===== src/rtl/lsu_pkg.sv =====
// Shared types and helpers for the load/store unit: access sizes, FSM states,
// byte count and natural-alignment test.
package lsu_pkg;

  typedef enum logic [1:0] {
    SZ_BYTE   = 2'b00,
    SZ_HALF   = 2'b01,
    SZ_WORD   = 2'b10,
    SZ_DOUBLE = 2'b11
  } size_e;

  typedef enum logic [1:0] {
    IDLE   = 2'b00,
    ACCESS = 2'b01,
    SPLIT  = 2'b10,
    RESP   = 2'b11
  } state_e;

  function automatic logic [3:0] nbytes(input size_e size);
    return 4'd1 << size;
  endfunction

  // Only the low three address bits matter for sizes up to eight bytes.
  function automatic logic is_aligned(input logic [2:0] addr_lo, input size_e size);
    return ({1'b0, addr_lo} & (nbytes(size) - 4'd1)) == 4'd0;
  endfunction

endpackage


===== src/rtl/load_extend.sv =====
// Combinational load extension: keeps the low nbytes(size) bytes of data_in and
// sign- or zero-fills the rest; doubles pass through unchanged.
module load_extend
  import lsu_pkg::*;
#(
  parameter int DATA_WIDTH = 64
) (
  input  logic [DATA_WIDTH-1:0] data_in,
  input  size_e                 size,
  input  logic                  is_unsigned,
  output logic [DATA_WIDTH-1:0] data_out
);

  always_comb begin
    data_out = data_in;
    case (size)
      SZ_BYTE:   data_out = {{(DATA_WIDTH-8){~is_unsigned & data_in[7]}},   data_in[7:0]};
      SZ_HALF:   data_out = {{(DATA_WIDTH-16){~is_unsigned & data_in[15]}}, data_in[15:0]};
      SZ_WORD:   data_out = {{(DATA_WIDTH-32){~is_unsigned & data_in[31]}}, data_in[31:0]};
      default:   data_out = data_in;
    endcase
  end

endmodule


===== src/rtl/load_store_unit.sv =====
// Load/store sequencer: accept->rsp_valid is 2 cycles aligned, nbytes+1 split, 1 on error; rsp held until rsp_ready.
// LSU_MISALIGN_SPLIT_EN builds the byte-split path; otherwise misaligned requests return an error.
module load_store_unit
  import lsu_pkg::*;
#(
  parameter int DATA_WIDTH    = 64,
  parameter int ADDRESS_WIDTH = 6
) (
  input  logic                     clk,
  input  logic                     rst_n,
  input  logic                     req_valid,
  output logic                     req_ready,
  input  logic                     req_we,
  input  logic [1:0]               req_size,
  input  logic                     req_unsigned,
  input  logic [ADDRESS_WIDTH-1:0] req_addr,
  input  logic [DATA_WIDTH-1:0]    req_wdata,
  output logic                     rsp_valid,
  input  logic                     rsp_ready,
  output logic [DATA_WIDTH-1:0]    rsp_rdata,
  output logic                     rsp_err,
  output logic [ADDRESS_WIDTH-1:0] mem_address,
  output logic [DATA_WIDTH-1:0]    mem_write_data,
  output logic                     mem_memorywrite,
  output logic                     mem_memoryread,
  output logic [1:0]               mem_select,
  input  logic [DATA_WIDTH-1:0]    mem_read_data,
  input  logic                     mem_unalign
);

  localparam logic [ADDRESS_WIDTH:0] MEM_BYTES = {1'b1, {ADDRESS_WIDTH{1'b0}}};

  state_e                   state_q, state_d;
  logic                     we_q, we_d;
  size_e                    size_q, size_d;
  logic                     uns_q, uns_d;
  logic                     rsp_valid_q, rsp_valid_d;
  logic                     rsp_err_q, rsp_err_d;
  logic [DATA_WIDTH-1:0]    rsp_rdata_q, rsp_rdata_d;
  logic                     mem_rd_q, mem_rd_d;
  logic                     mem_wr_q, mem_wr_d;
  logic [ADDRESS_WIDTH-1:0] mem_addr_q, mem_addr_d;
  logic [1:0]               mem_sel_q, mem_sel_d;
  logic [DATA_WIDTH-1:0]    mem_wdata_q, mem_wdata_d;
  logic [DATA_WIDTH-1:0]    ext_in, ext_out;
  logic                     range_err, aligned;

  assign range_err = ({1'b0, req_addr} + (ADDRESS_WIDTH+1)'(nbytes(size_e'(req_size)))) > MEM_BYTES;
  assign aligned   = is_aligned(req_addr[2:0], size_e'(req_size));

`ifdef LSU_MISALIGN_SPLIT_EN
  logic [ADDRESS_WIDTH-1:0] addr_q, addr_d;
  logic [DATA_WIDTH-1:0]    wdata_q, wdata_d;
  logic [2:0]               cnt_q, cnt_d;
  logic [DATA_WIDTH-1:0]    asm_q, asm_d, asm_next;

  // Assembly with the byte returned this cycle merged in; the last byte is extended directly.
  always_comb begin
    asm_next = asm_q;
    asm_next[{cnt_q, 3'b000} +: 8] = mem_read_data[7:0];
  end
  assign ext_in = (state_q == SPLIT) ? asm_next : mem_read_data;
`else
  assign ext_in = mem_read_data;
`endif

  load_extend #(.DATA_WIDTH(DATA_WIDTH)) u_ext (
    .data_in     (ext_in),
    .size        (size_q),
    .is_unsigned (uns_q),
    .data_out    (ext_out)
  );

  always_comb begin
    state_d     = state_q;
    we_d        = we_q;
    size_d      = size_q;
    uns_d       = uns_q;
    rsp_valid_d = rsp_valid_q;
    rsp_err_d   = rsp_err_q;
    rsp_rdata_d = rsp_rdata_q;
    mem_rd_d    = 1'b0;
    mem_wr_d    = 1'b0;
    mem_addr_d  = '0;
    mem_sel_d   = 2'b00;
    mem_wdata_d = '0;
`ifdef LSU_MISALIGN_SPLIT_EN
    addr_d      = addr_q;
    wdata_d     = wdata_q;
    cnt_d       = cnt_q;
    asm_d       = asm_q;
`endif
    case (state_q)
      IDLE: if (req_valid) begin
        we_d        = req_we;
        size_d      = size_e'(req_size);
        uns_d       = req_unsigned;
        rsp_rdata_d = '0;
        rsp_err_d   = 1'b0;
        if (range_err) begin
          state_d     = RESP;
          rsp_valid_d = 1'b1;
          rsp_err_d   = 1'b1;
        end else if (aligned) begin
          state_d     = ACCESS;
          mem_addr_d  = req_addr;
          mem_sel_d   = req_size;
          mem_wdata_d = req_wdata;
          mem_rd_d    = ~req_we;
          mem_wr_d    = req_we;
        end else begin
`ifdef LSU_MISALIGN_SPLIT_EN
          state_d     = SPLIT;
          addr_d      = req_addr;
          wdata_d     = req_wdata;
          cnt_d       = 3'd0;
          asm_d       = '0;
          mem_addr_d  = req_addr;
          mem_wdata_d = DATA_WIDTH'(req_wdata[7:0]);
          mem_rd_d    = ~req_we;
          mem_wr_d    = req_we;
`else
          state_d     = RESP;
          rsp_valid_d = 1'b1;
          rsp_err_d   = 1'b1;
`endif
        end
      end
      ACCESS: begin
        state_d     = RESP;
        rsp_valid_d = 1'b1;
        rsp_err_d   = mem_unalign;
        rsp_rdata_d = (we_q || mem_unalign) ? '0 : ext_out;
      end
`ifdef LSU_MISALIGN_SPLIT_EN
      SPLIT: begin
        if ({1'b0, cnt_q} == nbytes(size_q) - 4'd1) begin
          state_d     = RESP;
          rsp_valid_d = 1'b1;
          rsp_rdata_d = we_q ? '0 : ext_out;
        end else begin
          cnt_d       = cnt_q + 3'd1;
          asm_d       = asm_next;
          mem_addr_d  = addr_q + ADDRESS_WIDTH'(cnt_d);
          mem_wdata_d = DATA_WIDTH'(wdata_q[{cnt_d, 3'b000} +: 8]);
          mem_rd_d    = ~we_q;
          mem_wr_d    = we_q;
        end
      end
`endif
      RESP: if (rsp_ready) begin
        state_d     = IDLE;
        rsp_valid_d = 1'b0;
        rsp_err_d   = 1'b0;
        rsp_rdata_d = '0;
      end
      default: state_d = IDLE;
    endcase
  end

  always_ff @(posedge clk) begin
    if (!rst_n) begin
      state_q     <= IDLE;
      we_q        <= 1'b0;
      size_q      <= SZ_BYTE;
      uns_q       <= 1'b0;
      rsp_valid_q <= 1'b0;
      rsp_err_q   <= 1'b0;
      rsp_rdata_q <= '0;
      mem_rd_q    <= 1'b0;
      mem_wr_q    <= 1'b0;
      mem_addr_q  <= '0;
      mem_sel_q   <= 2'b00;
      mem_wdata_q <= '0;
`ifdef LSU_MISALIGN_SPLIT_EN
      addr_q      <= '0;
      wdata_q     <= '0;
      cnt_q       <= 3'd0;
      asm_q       <= '0;
`endif
    end else begin
      state_q     <= state_d;
      we_q        <= we_d;
      size_q      <= size_d;
      uns_q       <= uns_d;
      rsp_valid_q <= rsp_valid_d;
      rsp_err_q   <= rsp_err_d;
      rsp_rdata_q <= rsp_rdata_d;
      mem_rd_q    <= mem_rd_d;
      mem_wr_q    <= mem_wr_d;
      mem_addr_q  <= mem_addr_d;
      mem_sel_q   <= mem_sel_d;
      mem_wdata_q <= mem_wdata_d;
`ifdef LSU_MISALIGN_SPLIT_EN
      addr_q      <= addr_d;
      wdata_q     <= wdata_d;
      cnt_q       <= cnt_d;
      asm_q       <= asm_d;
`endif
    end
  end

  assign req_ready       = (state_q == IDLE);
  assign rsp_valid       = rsp_valid_q;
  assign rsp_err         = rsp_err_q;
  assign rsp_rdata       = rsp_rdata_q;
  assign mem_memoryread  = mem_rd_q;
  assign mem_memorywrite = mem_wr_q;
  assign mem_address     = mem_addr_q;
  assign mem_select      = mem_sel_q;
  assign mem_write_data  = mem_wdata_q;

endmodule


===== config.mk =====
export PLATFORM = asap7
export DESIGN_NAME = load_store_unit
export DESIGN_NICKNAME = d
export VERILOG_FILES = /design/src/rtl/lsu_pkg.sv /design/src/rtl/load_extend.sv /design/src/rtl/load_store_unit.sv
export SDC_FILE = /design/constraint.sdc
export NUM_CORES = 1
export LEC_CHECK = 0
export BUFFER_PORTS_ARGS = -buffer_cell BUFx4_ASAP7_75t_R
export CORE_ASPECT_RATIO = 0.9
export CORE_MARGIN = 1.2
export CORE_UTILIZATION = 50
export CORNER = WC
export DETAILED_ROUTE_END_ITERATION = 12
export PLACE_DENSITY = 0.82
export SLEW_MARGIN = 15
export SYNTH_ARGS = -nofsm -noshare
export SYNTH_HDL_FRONTEND = slang
export SYNTH_SLANG_ARGS = --single-unit
export TNS_END_PERCENT = 30

===== constraint.sdc =====
# times in ps, capacitances in fF
create_clock -name clk -period 480 [get_ports clk]
set_input_delay 72 -clock clk [delete_from_list [all_inputs] [get_ports clk]]
set_output_delay 72 -clock clk [all_outputs]
set_load 0.5 [all_outputs]

==> summary.txt, run 1 <==
Logic synthesis
  – Most frequent cells after synthesis: INVx1 (149), DFFHQNx1 (146), AND2x2 (81)
  – FFs w/ async S/R, synth: 0%
  – Count leader, synth: INVx1
  – Syn Inst Count: 707
  – Ys Warns: 1
  – Top FF cell, synth: DFFHQNx1
  – Ranking of synthesized cells by area: DFFHQNx1 (48%), AO32x1 (10%), AND2x2 (7.9%)
  – Mapped Nets: 850
  – Synth area leader: DFFHQNx1
  – Netlist Area Pre-Place: 89.6 sq um
  – Unique masters post-synth: 28
  – Synth top area share: 47.5%
  – Average cell area after synthesis: 0.127 sq um
  – #FFs+latches synth: 146
  – Post-synthesis sequential area ratio: 47.5%

Global routing
  – Vias in the first global route: 6964
  – GR Util All Layers: 11.6%
  – First-pass GRT wire length: 3620 um
  – Total congestion overflow: 0
  – Largest net degree at the start of global routing: 75

Finish
  – Area Growth Syn to Fin: 41.0%
  – Reg area: 42.6 sq um
  – Finished Layout Cells: 1107
  – Share of layout cells above drive strength 1: 50.5%
  – Ant diodes: 0
  – Final nets: 1145
  – Layout fillers: 802
  – Multi-input logic area: 31.0 sq um
  – Fin util: 72.4%

Run status
  – Outcome: complete, no violations

Min path
  – Hold crit path type: in -> reg
  – Hold Path Stages: 2

CTS
  – Post-CTS setup buffer count: 0
  – Root Buffer: BUFx4
  – Num CTS Buffers: 17
  – Hold_buf cts: 81
  – Post-cts sizing count: 0
  – TritonCTS clock tree: built
  – Worst-Skew Late Latency: 123 ps
  – Clk sinks: 146
  – H-tree levels: 4
  – Clock buffer depth: 2
  – Clock-pin slew on the worst setup and hold paths: 25 ps

Floorplan
  – I/O pins: 284
  – Row Count: 46
  – Die W: 16.5 um
  – Die Y: 15.1 um
  – Core area: 174 sq um
  – DIE AREA: 249 sq um
  – Initial Util: 51.4%

STA
  – Fmax: 2380 MHz
  – Hold Violations, Final: 0
  – Hold slack: 10.3 ps
  – Final setup viols: 0
  – Clock skew: 7.76 ps
  – Tmin final: 419 ps
  – Final Slew Violations: 0
  – Total negative slack: 0 ps
  – Actual slew at the worst max-slew pin: 176 ps
  – RSZ-0062 raised after global routing: false
  – Max-slew headroom: 44.9%
  – Crit share post-route: 87.4%

Place
  – Hpwl dp: 1650 um
  – Port Buffer Count: 283
  – Dpl cells: 994
  – Placer congestion estimate: 0.570

Drt
  – First drt pass iteration count: 4
  – M4 WL: 328 um
  – Overall routed net length: 2410 um
  – Via count: 7228
  – Post-route antenna net violation count: 0
  – DR WL/cell: 2.18 um
  – Drt initial violations: 269
  – Wire length on M3: 1100 um
  – DRC errors left: 0
  – M2 WL: 771 um
  – Vias per cell: 6.53

Setup path
  – Worst setup SP type: flip-flop
  – CP max FO: 6
  – Worst setup EP type: output pin
  – CP Data Required Time: 408 ps
  – Worst Path Arrival: 347 ps
  – Crit Path Class: reg -> out
  – Worst Reg-to-Reg Cells: 5

Pwr
  – VDD IR max: 2.31 mV
  – Cell area power density: 5570 nW/um^2
  – Tot Pwr: 704 uW
  – Lkg Pwr: 1950 nW

Job
  – Max_cap viols: 0
-- power breakdown --
part	leakage, nW	internal [mW]	total [mW]	switching, mW
sequential	374	0.299	0.304	0.00477
combinational	1470	0.0723	0.127	0.0533
clock	102	0.139	0.273	0.133
-- metal layers --
metal | vias to the layer above | global-route usage [%] | part of all wire (%)
M1 | 2855 | - | -
M2 | 3610 | 23.0 | 32
M3 | 568 | 21.9 | 45
M4 | 195 | 6.10 | 14
M5 | 0 | 6.07 | 8.8
M6 | 0 | 0 | 0
M7 | - | 0 | 0
-- cells in the final DEF (no fill, tap or decap) --
master,count
INVx8,1
NAND2x1,10
DFFHQNx1,146
INVx2,2
AOI221x1,1
INVx5,3
BUFx2,95
OR4x1,2
INVx1,148
AO221x1,1
AND4x1,1
AND2x4,1
OAI21x1,8
CKINVDCx5p33,4
NAND2x2,3
CKINVDCx8,2
BUFx10,17
AO21x1,66
INVx6,2
BUFx6f,5
INVx3,1
AO22x1,15
AOI21x1,18
OA211x2,5
OA21x2,5
AND2x2,81
NOR3x1,1
BUFx4,284
AO32x1,79
OR3x1,1
NOR2x1,2
CKINVDCx6p67,2
AND3x1,3
-- cell type report --
class	count	area share, %
well taps	92	2.12
inverters	151	5.33
repair buffers	383	28.9
flip-flops and latches	146	33.7
clock inverters	14	2.56
clock buffers	18	2.83
multi-input cells	303	24.5
-- final timing paths --
| check | startpoint | slack (ps) | to |
|---|---|---|---|
| worst max-delay path | state_q[0]$_SDFFE_PN0P_ | 61 | req_ready |
| worst min-delay path | req_unsigned | 10 | uns_q$_SDFFE_PN0P_ |
| worst max register to register | state_q[0]$_SDFFE_PN0P_ | 69 | mem_write_data[50]$_SDFF_PP0_ |
| worst min register to register | rsp_err$_SDFFE_PN0P_ | 94 | rsp_err$_SDFFE_PN0P_ |
-- logic make-up (layout without fill, tap and decap cells) --
logic type | after synthesis | after routing | synth area share, %
AND/OR/NAND/NOR | 105 | 105 | 10.6
flip-flops | 146 | 146 | 47.5
buffers and inverters | 258 | 566 | 17.9
AO/OA/AOI/OAI | 198 | 198 | 23.9
-- registers in the layout, summed over array words and instances (netlist names) --
name	flops
mem_write_data	64
rsp_rdata	64
mem_address	6
mem_select	2
size_q	2
state_q	2
mem_memoryread	1
mem_memorywrite	1
rsp_err	1
rsp_valid	1
uns_q	1
we_q	1
-- metrics by stage --
step,setup slack [ps],cell area (sq um)
after floorplan,113,89.6
after global placement,91.2,114
after detailed placement,88.8,114
after CTS,58.2,126
after global routing,48.6,126
final,60.7,126
-- critical path, stage by stage (launching register included) --
cell	delay, ps
DFFHQNx1	123
AND2x4	57
BUFx4	43
Power figures use the tool's default switching activity.
==> run 2: changes to the inputs <==
==> constraint.sdc (replaced) <==
# times in ps, capacitances in fF
create_clock -name clk -period 480 [get_ports clk]
set_input_delay 48 -clock clk [delete_from_list [all_inputs] [get_ports clk]]
set_output_delay 48 -clock clk [all_outputs]
set_load 0.5 [all_outputs]
==> run 2 against run 1 <==
Effect of this change: largest power group is now clock; critical endpoint is now mem_write_data[10]$_SDFF_PP0_; register-to-register slack worse by 8 ps; largest cell class is now buffers; cell count grew 9.5%; design area increased by 6.3%; total power is 7.0% higher; flip-flop and latch count unchanged; clock power is 13% higher; combinational power is 10% higher; sequential power about the same; maximum frequency grew 0.10%; first-iteration DRC count down 16%; core utilization up 4.6 points.
==> summary.txt, run 2 (synthesis results as in run 1) <==
STA
  – RSZ-0062 raised after global routing: false
  – Fmax: 2390 MHz (+0.10%)
  – Final setup slack of the worst path: 61.1 ps (+0.423 ps)
  – Final setup viols: 0 (unchanged)
  – Final Slew Violations: 0 (unchanged)
  – Tmin final: 419 ps (-0.423 ps)
  – Total negative slack: 0 ps (unchanged)
  – Max-slew headroom: 42.2% (-2.6 points)
  – Crit share post-route: 87.3% (-0.088 points)
  – Actual slew at the worst max-slew pin: 185 ps (+8.42 ps)
  – Clock skew: 8.26 ps (+0.494 ps)
  – Hold Violations, Final: 0 (unchanged)

Setup path
  – Worst R2R End: mem_write_data[10]$_SDFF_PP0_
  – Slowest-stage cell, CP: DFFHQNx1
  – CP Buf/Inv Count: 1 (unchanged)
  – Crit-path leading delay family: simple AND/OR/NAND/NOR gates
  – FF-to-FF Start: state_q[0]$_SDFFE_PN0P_
  – Flop2flop setup slack: 61 ps (-8 ps)
  – Worst Reg-to-Reg Cells: 5 (unchanged)
  – CP Data Required Time: 581 ps (+173 ps)
  – Crit-path cells: AND2x4 -> NAND2x2 -> NOR3x1 -> BUFx6f -> AND2x2
  – Worst Path Arrival: 520 ps (+173 ps)
  – CP peak stage delay: 130 ps (+7 ps)
  – CP max FO: 74 (+68)
  – Worst setup EP type: flip-flop
  – Crit Path Class: reg -> reg
  – Worst setup SP type: flip-flop

Floorplan
  – Row Count: 46 (unchanged)
  – DIE AREA: 249 sq um (unchanged)
  – Core area: 174 sq um (unchanged)
  – I/O pins: 284 (unchanged)
  – Die W: 16.5 um (unchanged)
  – Die Y: 15.1 um (unchanged)
  – Initial Util: 51.4% (unchanged)

CTS
  – Clock-pin slew on the worst setup and hold paths: 25 ps (about the same)
  – Clk sinks: 146 (unchanged)
  – TritonCTS clock tree: built
  – Root Buffer: BUFx4
  – Worst-Skew Late Latency: 124 ps (about the same)
  – Num CTS Buffers: 17 (unchanged)
  – H-tree levels: 4 (unchanged)
  – Clock buffer depth: 2 (unchanged)

Drt
  – DRC errors left: 0 (unchanged)
  – Post-route antenna net violation count: 0 (unchanged)
  – Via count: 8077 (+12%)
  – M2 WL: 797 um (+3.4%)
  – M4 WL: 401 um (+22%)
  – Drt initial violations: 226 (-16%)
  – Overall routed net length: 2800 um (+16%)
  – DR WL/cell: 2.31 um (+6.3%)
  – First drt pass iteration count: 4 (unchanged)
  – Vias per cell: 6.66 (+2.1%)
  – Wire length on M3: 1380 um (+26%)

Finish
  – Share of layout cells above drive strength 1: 55.2% (+4.6 points)
  – Most frequent cells in the layout: BUFx4 (284), BUFx2 (202), INVx1 (148)
  – Fin util: 77.0% (+4.6 points)
  – Non-Filler Cell Area, Final: 134 sq um (+6.3%)
  – Area Growth Syn to Fin: 49.8%
  – Final nets: 1250 (+9.2%)
  – Most common cell after layout, fill and taps aside: BUFx4
  – Ant diodes: 0 (unchanged)

Global routing
  – First-pass GRT wire length: 4070 um (+13%)
  – Largest net degree at the start of global routing: 75 (unchanged)
  – Total congestion overflow: 0 (unchanged)
  – GR Util All Layers: 13.2% (+1.6 points)
  – Vias in the first global route: 7811 (+12%)

Place
  – Placer congestion estimate: 0.564 (-1.1%)
  – Port Buffer Count: 283 (unchanged)
  – Area post-placement: 113 sq um (-0.13%)
  – Hpwl dp: 1650 um (-0.16%)
  – Dpl ws: 84.9 ps (-3.88 ps)

Pwr
  – Tot Pwr: 753 uW (+7.0%)
  – Switching share of power: 25.7% (-1.5 points)
  – Flop pwr share: 40.4% (-2.8 points)
  – Combinational share of power: 18.6% (+0.5 points)
  – Lkg Pwr: 2060 nW (+5.9%)
  – Net Switching: 193 uW (+1.0%)
  – VDD IR max: 2.81 mV (+22%)
  – Clk network pwr share: 41.0% (+2.3 points)
  – Internal: 557 uW (+9.2%)
  – Cell area power density: 5610 nW/um^2 (+0.62%)

Min path
  – Hold crit path type: in -> reg
  – Hold endpoint: rsp_rdata[7]$_SDFFE_PN0P_
  – Hold Startpoint: mem_read_data[7]
  – Hold Path Stages: 4 (+2)

Job
  – Max_cap viols: 0 (unchanged)

Run status
  – Outcome: complete, no violations
-- run 2: changes by cell type in the layout (fill, tap and decap cells not counted), sizes merged --
cell / before / now
CKINVDC: 8 / 6
INV: 157 / 156
BUF: 401 / 509
-- run 2: final cells by class --
cell class	instances	area, sq um
fillers	716	40.1
flip-flops and latches	146	42.6
repair buffers	488	44.1
well taps	92	2.68
clock buffers	21	4.75
clock inverters	11	2.42
multi-input cells	303	31.0
inverters	151	6.74
-- run 2: tightest hold or removal path, stage by stage --
cell and delay [ps]:
BUFx2 23, BUFx4 41, NAND2x1 21, AOI21x1 15
-- run 2: metal layers --
layer	track usage [%]	part of all wire (%)	vias to the layer above
M1	-	-	3065
M2	23.5	28	4040
M3	27.6	49	734
M4	7.22	14	238
M5	5.84	7.9	0
M6	0	0	0
M7	0	0	-
-- run 2: worst max path at each step --
| stage | from | endpoint | cells past startpoint |
|---|---|---|---|
| finish | state_q[0]$_SDFFE_PN0P_ | mem_write_data[10]$_SDFF_PP0_ | 5 |
| global placement | state_q[0]$_SDFFE_PN0P_ | mem_write_data[7]$_SDFF_PP0_ | 5 |
| floorplan | state_q[0]$_SDFFE_PN0P_ | rsp_rdata[30]$_SDFFE_PN0P_ | 8 |
| CTS | state_q[0]$_SDFFE_PN0P_ | req_ready | 2 |
| global route | state_q[0]$_SDFFE_PN0P_ | mem_write_data[58]$_SDFF_PP0_ | 5 |
| detailed placement | state_q[0]$_SDFFE_PN0P_ | mem_write_data[16]$_SDFF_PP0_ | 5 |
-- run 2: what timing repair did --
| action | in CTS | in global routing |
|---|---|---|
| setup buffers | 0 | 0 |
| hold buffers | 186 | 1 |
| endpoints found under the hold margin | 111 | 10 |
| resized for setup | 0 | 0 |
-- run 2: power by group through the flow --
stage,sequential (mW),clock (mW),combinational [mW]
finish,0.304,0.308,0.140
global route,0.305,0.317,0.146
CTS,0.304,0.305,0.137
detailed placement,0.314,0,0.116
global placement,0.314,0,0.116
floorplan,0.313,0,0.0808
-- run 2: per-stage QoR --
| stage | std cells | hold WS, ps |
|---|---|---|
| after CTS | 1211 | 0.00268 |
| after detailed placement | 993 | 93.4 |
| after global placement | 993 | 89.5 |
| after floorplan | 707 | 58.9 |
| after global routing | 1212 | 1.20 |
| final | 1212 | 3.56 |
==> run 3: changes to the inputs <==
- CELL_PAD_IN_SITES_DETAIL_PLACEMENT: unset -> 0
- CELL_PAD_IN_SITES_GLOBAL_PLACEMENT: unset -> 2
- CORE_UTILIZATION: 50 -> 30
- PLACE_DENSITY: 0.82 -> unset
- PLACE_DENSITY_LB_ADDON: unset -> 0.1
- RECOVER_POWER: unset -> 100
==> run 3 against run 2 <==
Effect of this change: core utilization shrank 31 points; first-iteration DRC count shrank 11%; sequential share of layout area grew 0.080 points; worst setup slack lost 16 ps; design area shrank 0.25%; routed wire length shrank 10%; cell count grew 2.4%; critical endpoint is now mem_write_data[45]$_SDFF_PP0_.
==> summary.txt, run 3 (synthesis results as in run 1) <==
Finish
  – Most frequent cells in the layout: BUFx4 (284), BUFx2 (205), INVx1 (148)
  – Ant diodes: 0 (unchanged)
  – Multi-input logic area: 30.9 sq um (-0.38%)
  – Share of layout cells above drive strength 1: 55.1% (about the same)
  – Area Growth Syn to Fin: 49.5%
  – Most common cell after layout, fill and taps aside: BUFx4
  – Final nets: 1251 (+0.080%)
  – Layout fillers: 1520 (+110%)
  – Finished Layout Cells: 1241 (+2.4%)
  – Reg area: 42.6 sq um (unchanged)
  – Fin util: 45.6% (-31 points)
  – Non-Filler Cell Area, Final: 134 sq um (-0.25%)

Place
  – Placer congestion estimate: 0.534 (-5.3%)
  – Dpl cells: 1020 (+2.7%)
  – Dpl ws: 67.0 ps (-17.9 ps)
  – Hpwl dp: 1840 um (+11%)
  – Port Buffer Count: 283 (unchanged)
  – Area post-placement: 114 sq um (+0.54%)

STA
  – Final setup viols: 0 (unchanged)
  – Clock skew: 7.00 ps (-1.25 ps)
  – Fmax: 2300 MHz (-3.8%)
  – Final Slew Violations: 0 (unchanged)
  – Final setup slack of the worst path: 44.7 ps (-16.4 ps)
  – Actual slew at the worst max-slew pin: 203 ps (+18.1 ps)
  – Tmin final: 435 ps (+16.4 ps)
  – Hold Violations, Final: 0 (unchanged)
  – Crit share post-route: 90.7% (+3.4 points)
  – Hold slack: 10.3 ps (+6.76 ps)
  – Max-slew headroom: 36.6% (-5.7 points)
  – RSZ-0062 raised after global routing: false
  – Total negative slack: 0 ps (unchanged)

Min path
  – Hold crit path type: in -> reg
  – Hold Path Stages: 3 (-1)

Pwr
  – Lkg Pwr: 2060 nW (-0.33%)
  – Cell area power density: 5590 nW/um^2 (-0.34%)
  – VDD IR max: 2.40 mV (-15%)
  – Tot Pwr: 748 uW (-0.59%)

Drt
  – Vias per cell: 6.07 (-8.9%)
  – DR WL/cell: 2.03 um (-12%)
  – Drt initial violations: 201 (-11%)
  – DRC errors left: 0 (unchanged)
  – Post-route antenna net violation count: 0 (unchanged)
  – First drt pass iteration count: 5 (+1)
  – Overall routed net length: 2520 um (-10%)
  – Via count: 7535 (-6.7%)

Floorplan
  – Initial Util: 30.5% (-21 points)
  – Die W: 20.6 um (+25%)
  – I/O pins: 284 (unchanged)
  – Row Count: 60 (+30%)
  – Core area: 294 sq um (+69%)
  – Die Y: 18.8 um (+24%)
  – DIE AREA: 387 sq um (+55%)

Run status
  – Outcome: complete, no violations

Setup path
  – Worst setup EP type: flip-flop
  – CP max FO: 74 (unchanged)
  – Most frequent CP cell: AND2x2
  – Worst Reg-to-Reg Cells: 5 (unchanged)
  – Flop2flop setup slack: 45 ps (-16 ps)
  – CP peak stage delay: 136 ps (+5 ps)
  – Worst Path Arrival: 536 ps (+16 ps)
  – Slowest-stage cell, CP: DFFHQNx1
  – CP Data Required Time: 581 ps (about the same)
  – Crit-path cells: AND2x2 -> NAND2x2 -> NOR3x1 -> BUFx6f -> AND2x2
  – Worst setup SP type: flip-flop
  – Crit Path Class: reg -> reg

Job
  – Max_cap viols: 0 (unchanged)

CTS
  – TritonCTS clock tree: built
  – H-tree levels: 4 (unchanged)
  – Clock buffer depth: 2 (unchanged)
  – Worst-Skew Late Latency: 123 ps (about the same)
  – Root Buffer: BUFx4
  – Clk sinks: 146 (unchanged)
  – Num CTS Buffers: 17 (unchanged)
  – Clock-pin slew on the worst setup and hold paths: 23 ps (-2 ps)

Global routing
  – First-pass GRT wire length: 3840 um (-5.7%)
  – Total congestion overflow: 0 (unchanged)
  – GR Util All Layers: 7.80% (-5.4 points)
  – Largest net degree at the start of global routing: 75 (unchanged)
  – Vias in the first global route: 7517 (-3.8%)
-- run 3: cell count changes in the layout (fill, tap and decap cells not counted), moves of 2 or more --
cell	delta
BUFx2	+3
CKINVDCx5p33	-3
BUFx10	+2
BUFx4f	+2
BUFx6f	-2
INVx3	+2
-- run 3: final timing paths --
kind,start,to
setup / recovery,state_q[0]$_SDFFE_PN0P_,mem_write_data[45]$_SDFF_PP0_
hold / removal,req_valid,we_q$_SDFFE_PN0P_
setup reg to reg,state_q[0]$_SDFFE_PN0P_,mem_write_data[45]$_SDFF_PP0_
hold reg to reg,rsp_err$_SDFFE_PN0P_,rsp_err$_SDFFE_PN0P_
-- run 3: final cells by class --
| cell class | instances | area share [%] |
|---|---|---|
| inverter | 151 | 5.03 |
| clock inverter | 7 | 0.610 |
| sequential | 146 | 31.8 |
| timing repair buffer | 489 | 32.9 |
| clock buffer | 25 | 4.03 |
| multi-input combinational | 303 | 23.0 |
| tap | 120 | 2.61 |
-- run 3: layer usage --
layer | part of all wire, % | global-route usage [%] | wire (um)
M2 | 36 | 15.6 | 898
M3 | 48 | 15.8 | 1200
M4 | 9.4 | 3.44 | 238
M5 | 7.4 | 3.31 | 186
M6 | 0 | 0 | 0
M7 | 0 | 0 | 0
-- run 3: power breakdown --
| part | internal (mW) | leakage [nW] | switching [mW] |
|---|---|---|---|
| registers | 0.299 | 374 | 0.00474 |
| logic | 0.0799 | 1560 | 0.0558 |
| clock network | 0.191 | 122 | 0.116 |
| total | 0.570 | 2060 | 0.176 |
-- run 3: timing repair --
item	CTS	global route
hold endpoints to repair	121	0
setup buffers	0	0
hold buffers	189	0
resized for setup	0	0
-- run 3: critical path, delay by kind of cell, from the launching register on --
kind | cells | cell delay, ps
buf+inv | 1 | 63
flops | 1 | 136
simple gates | 4 | 182
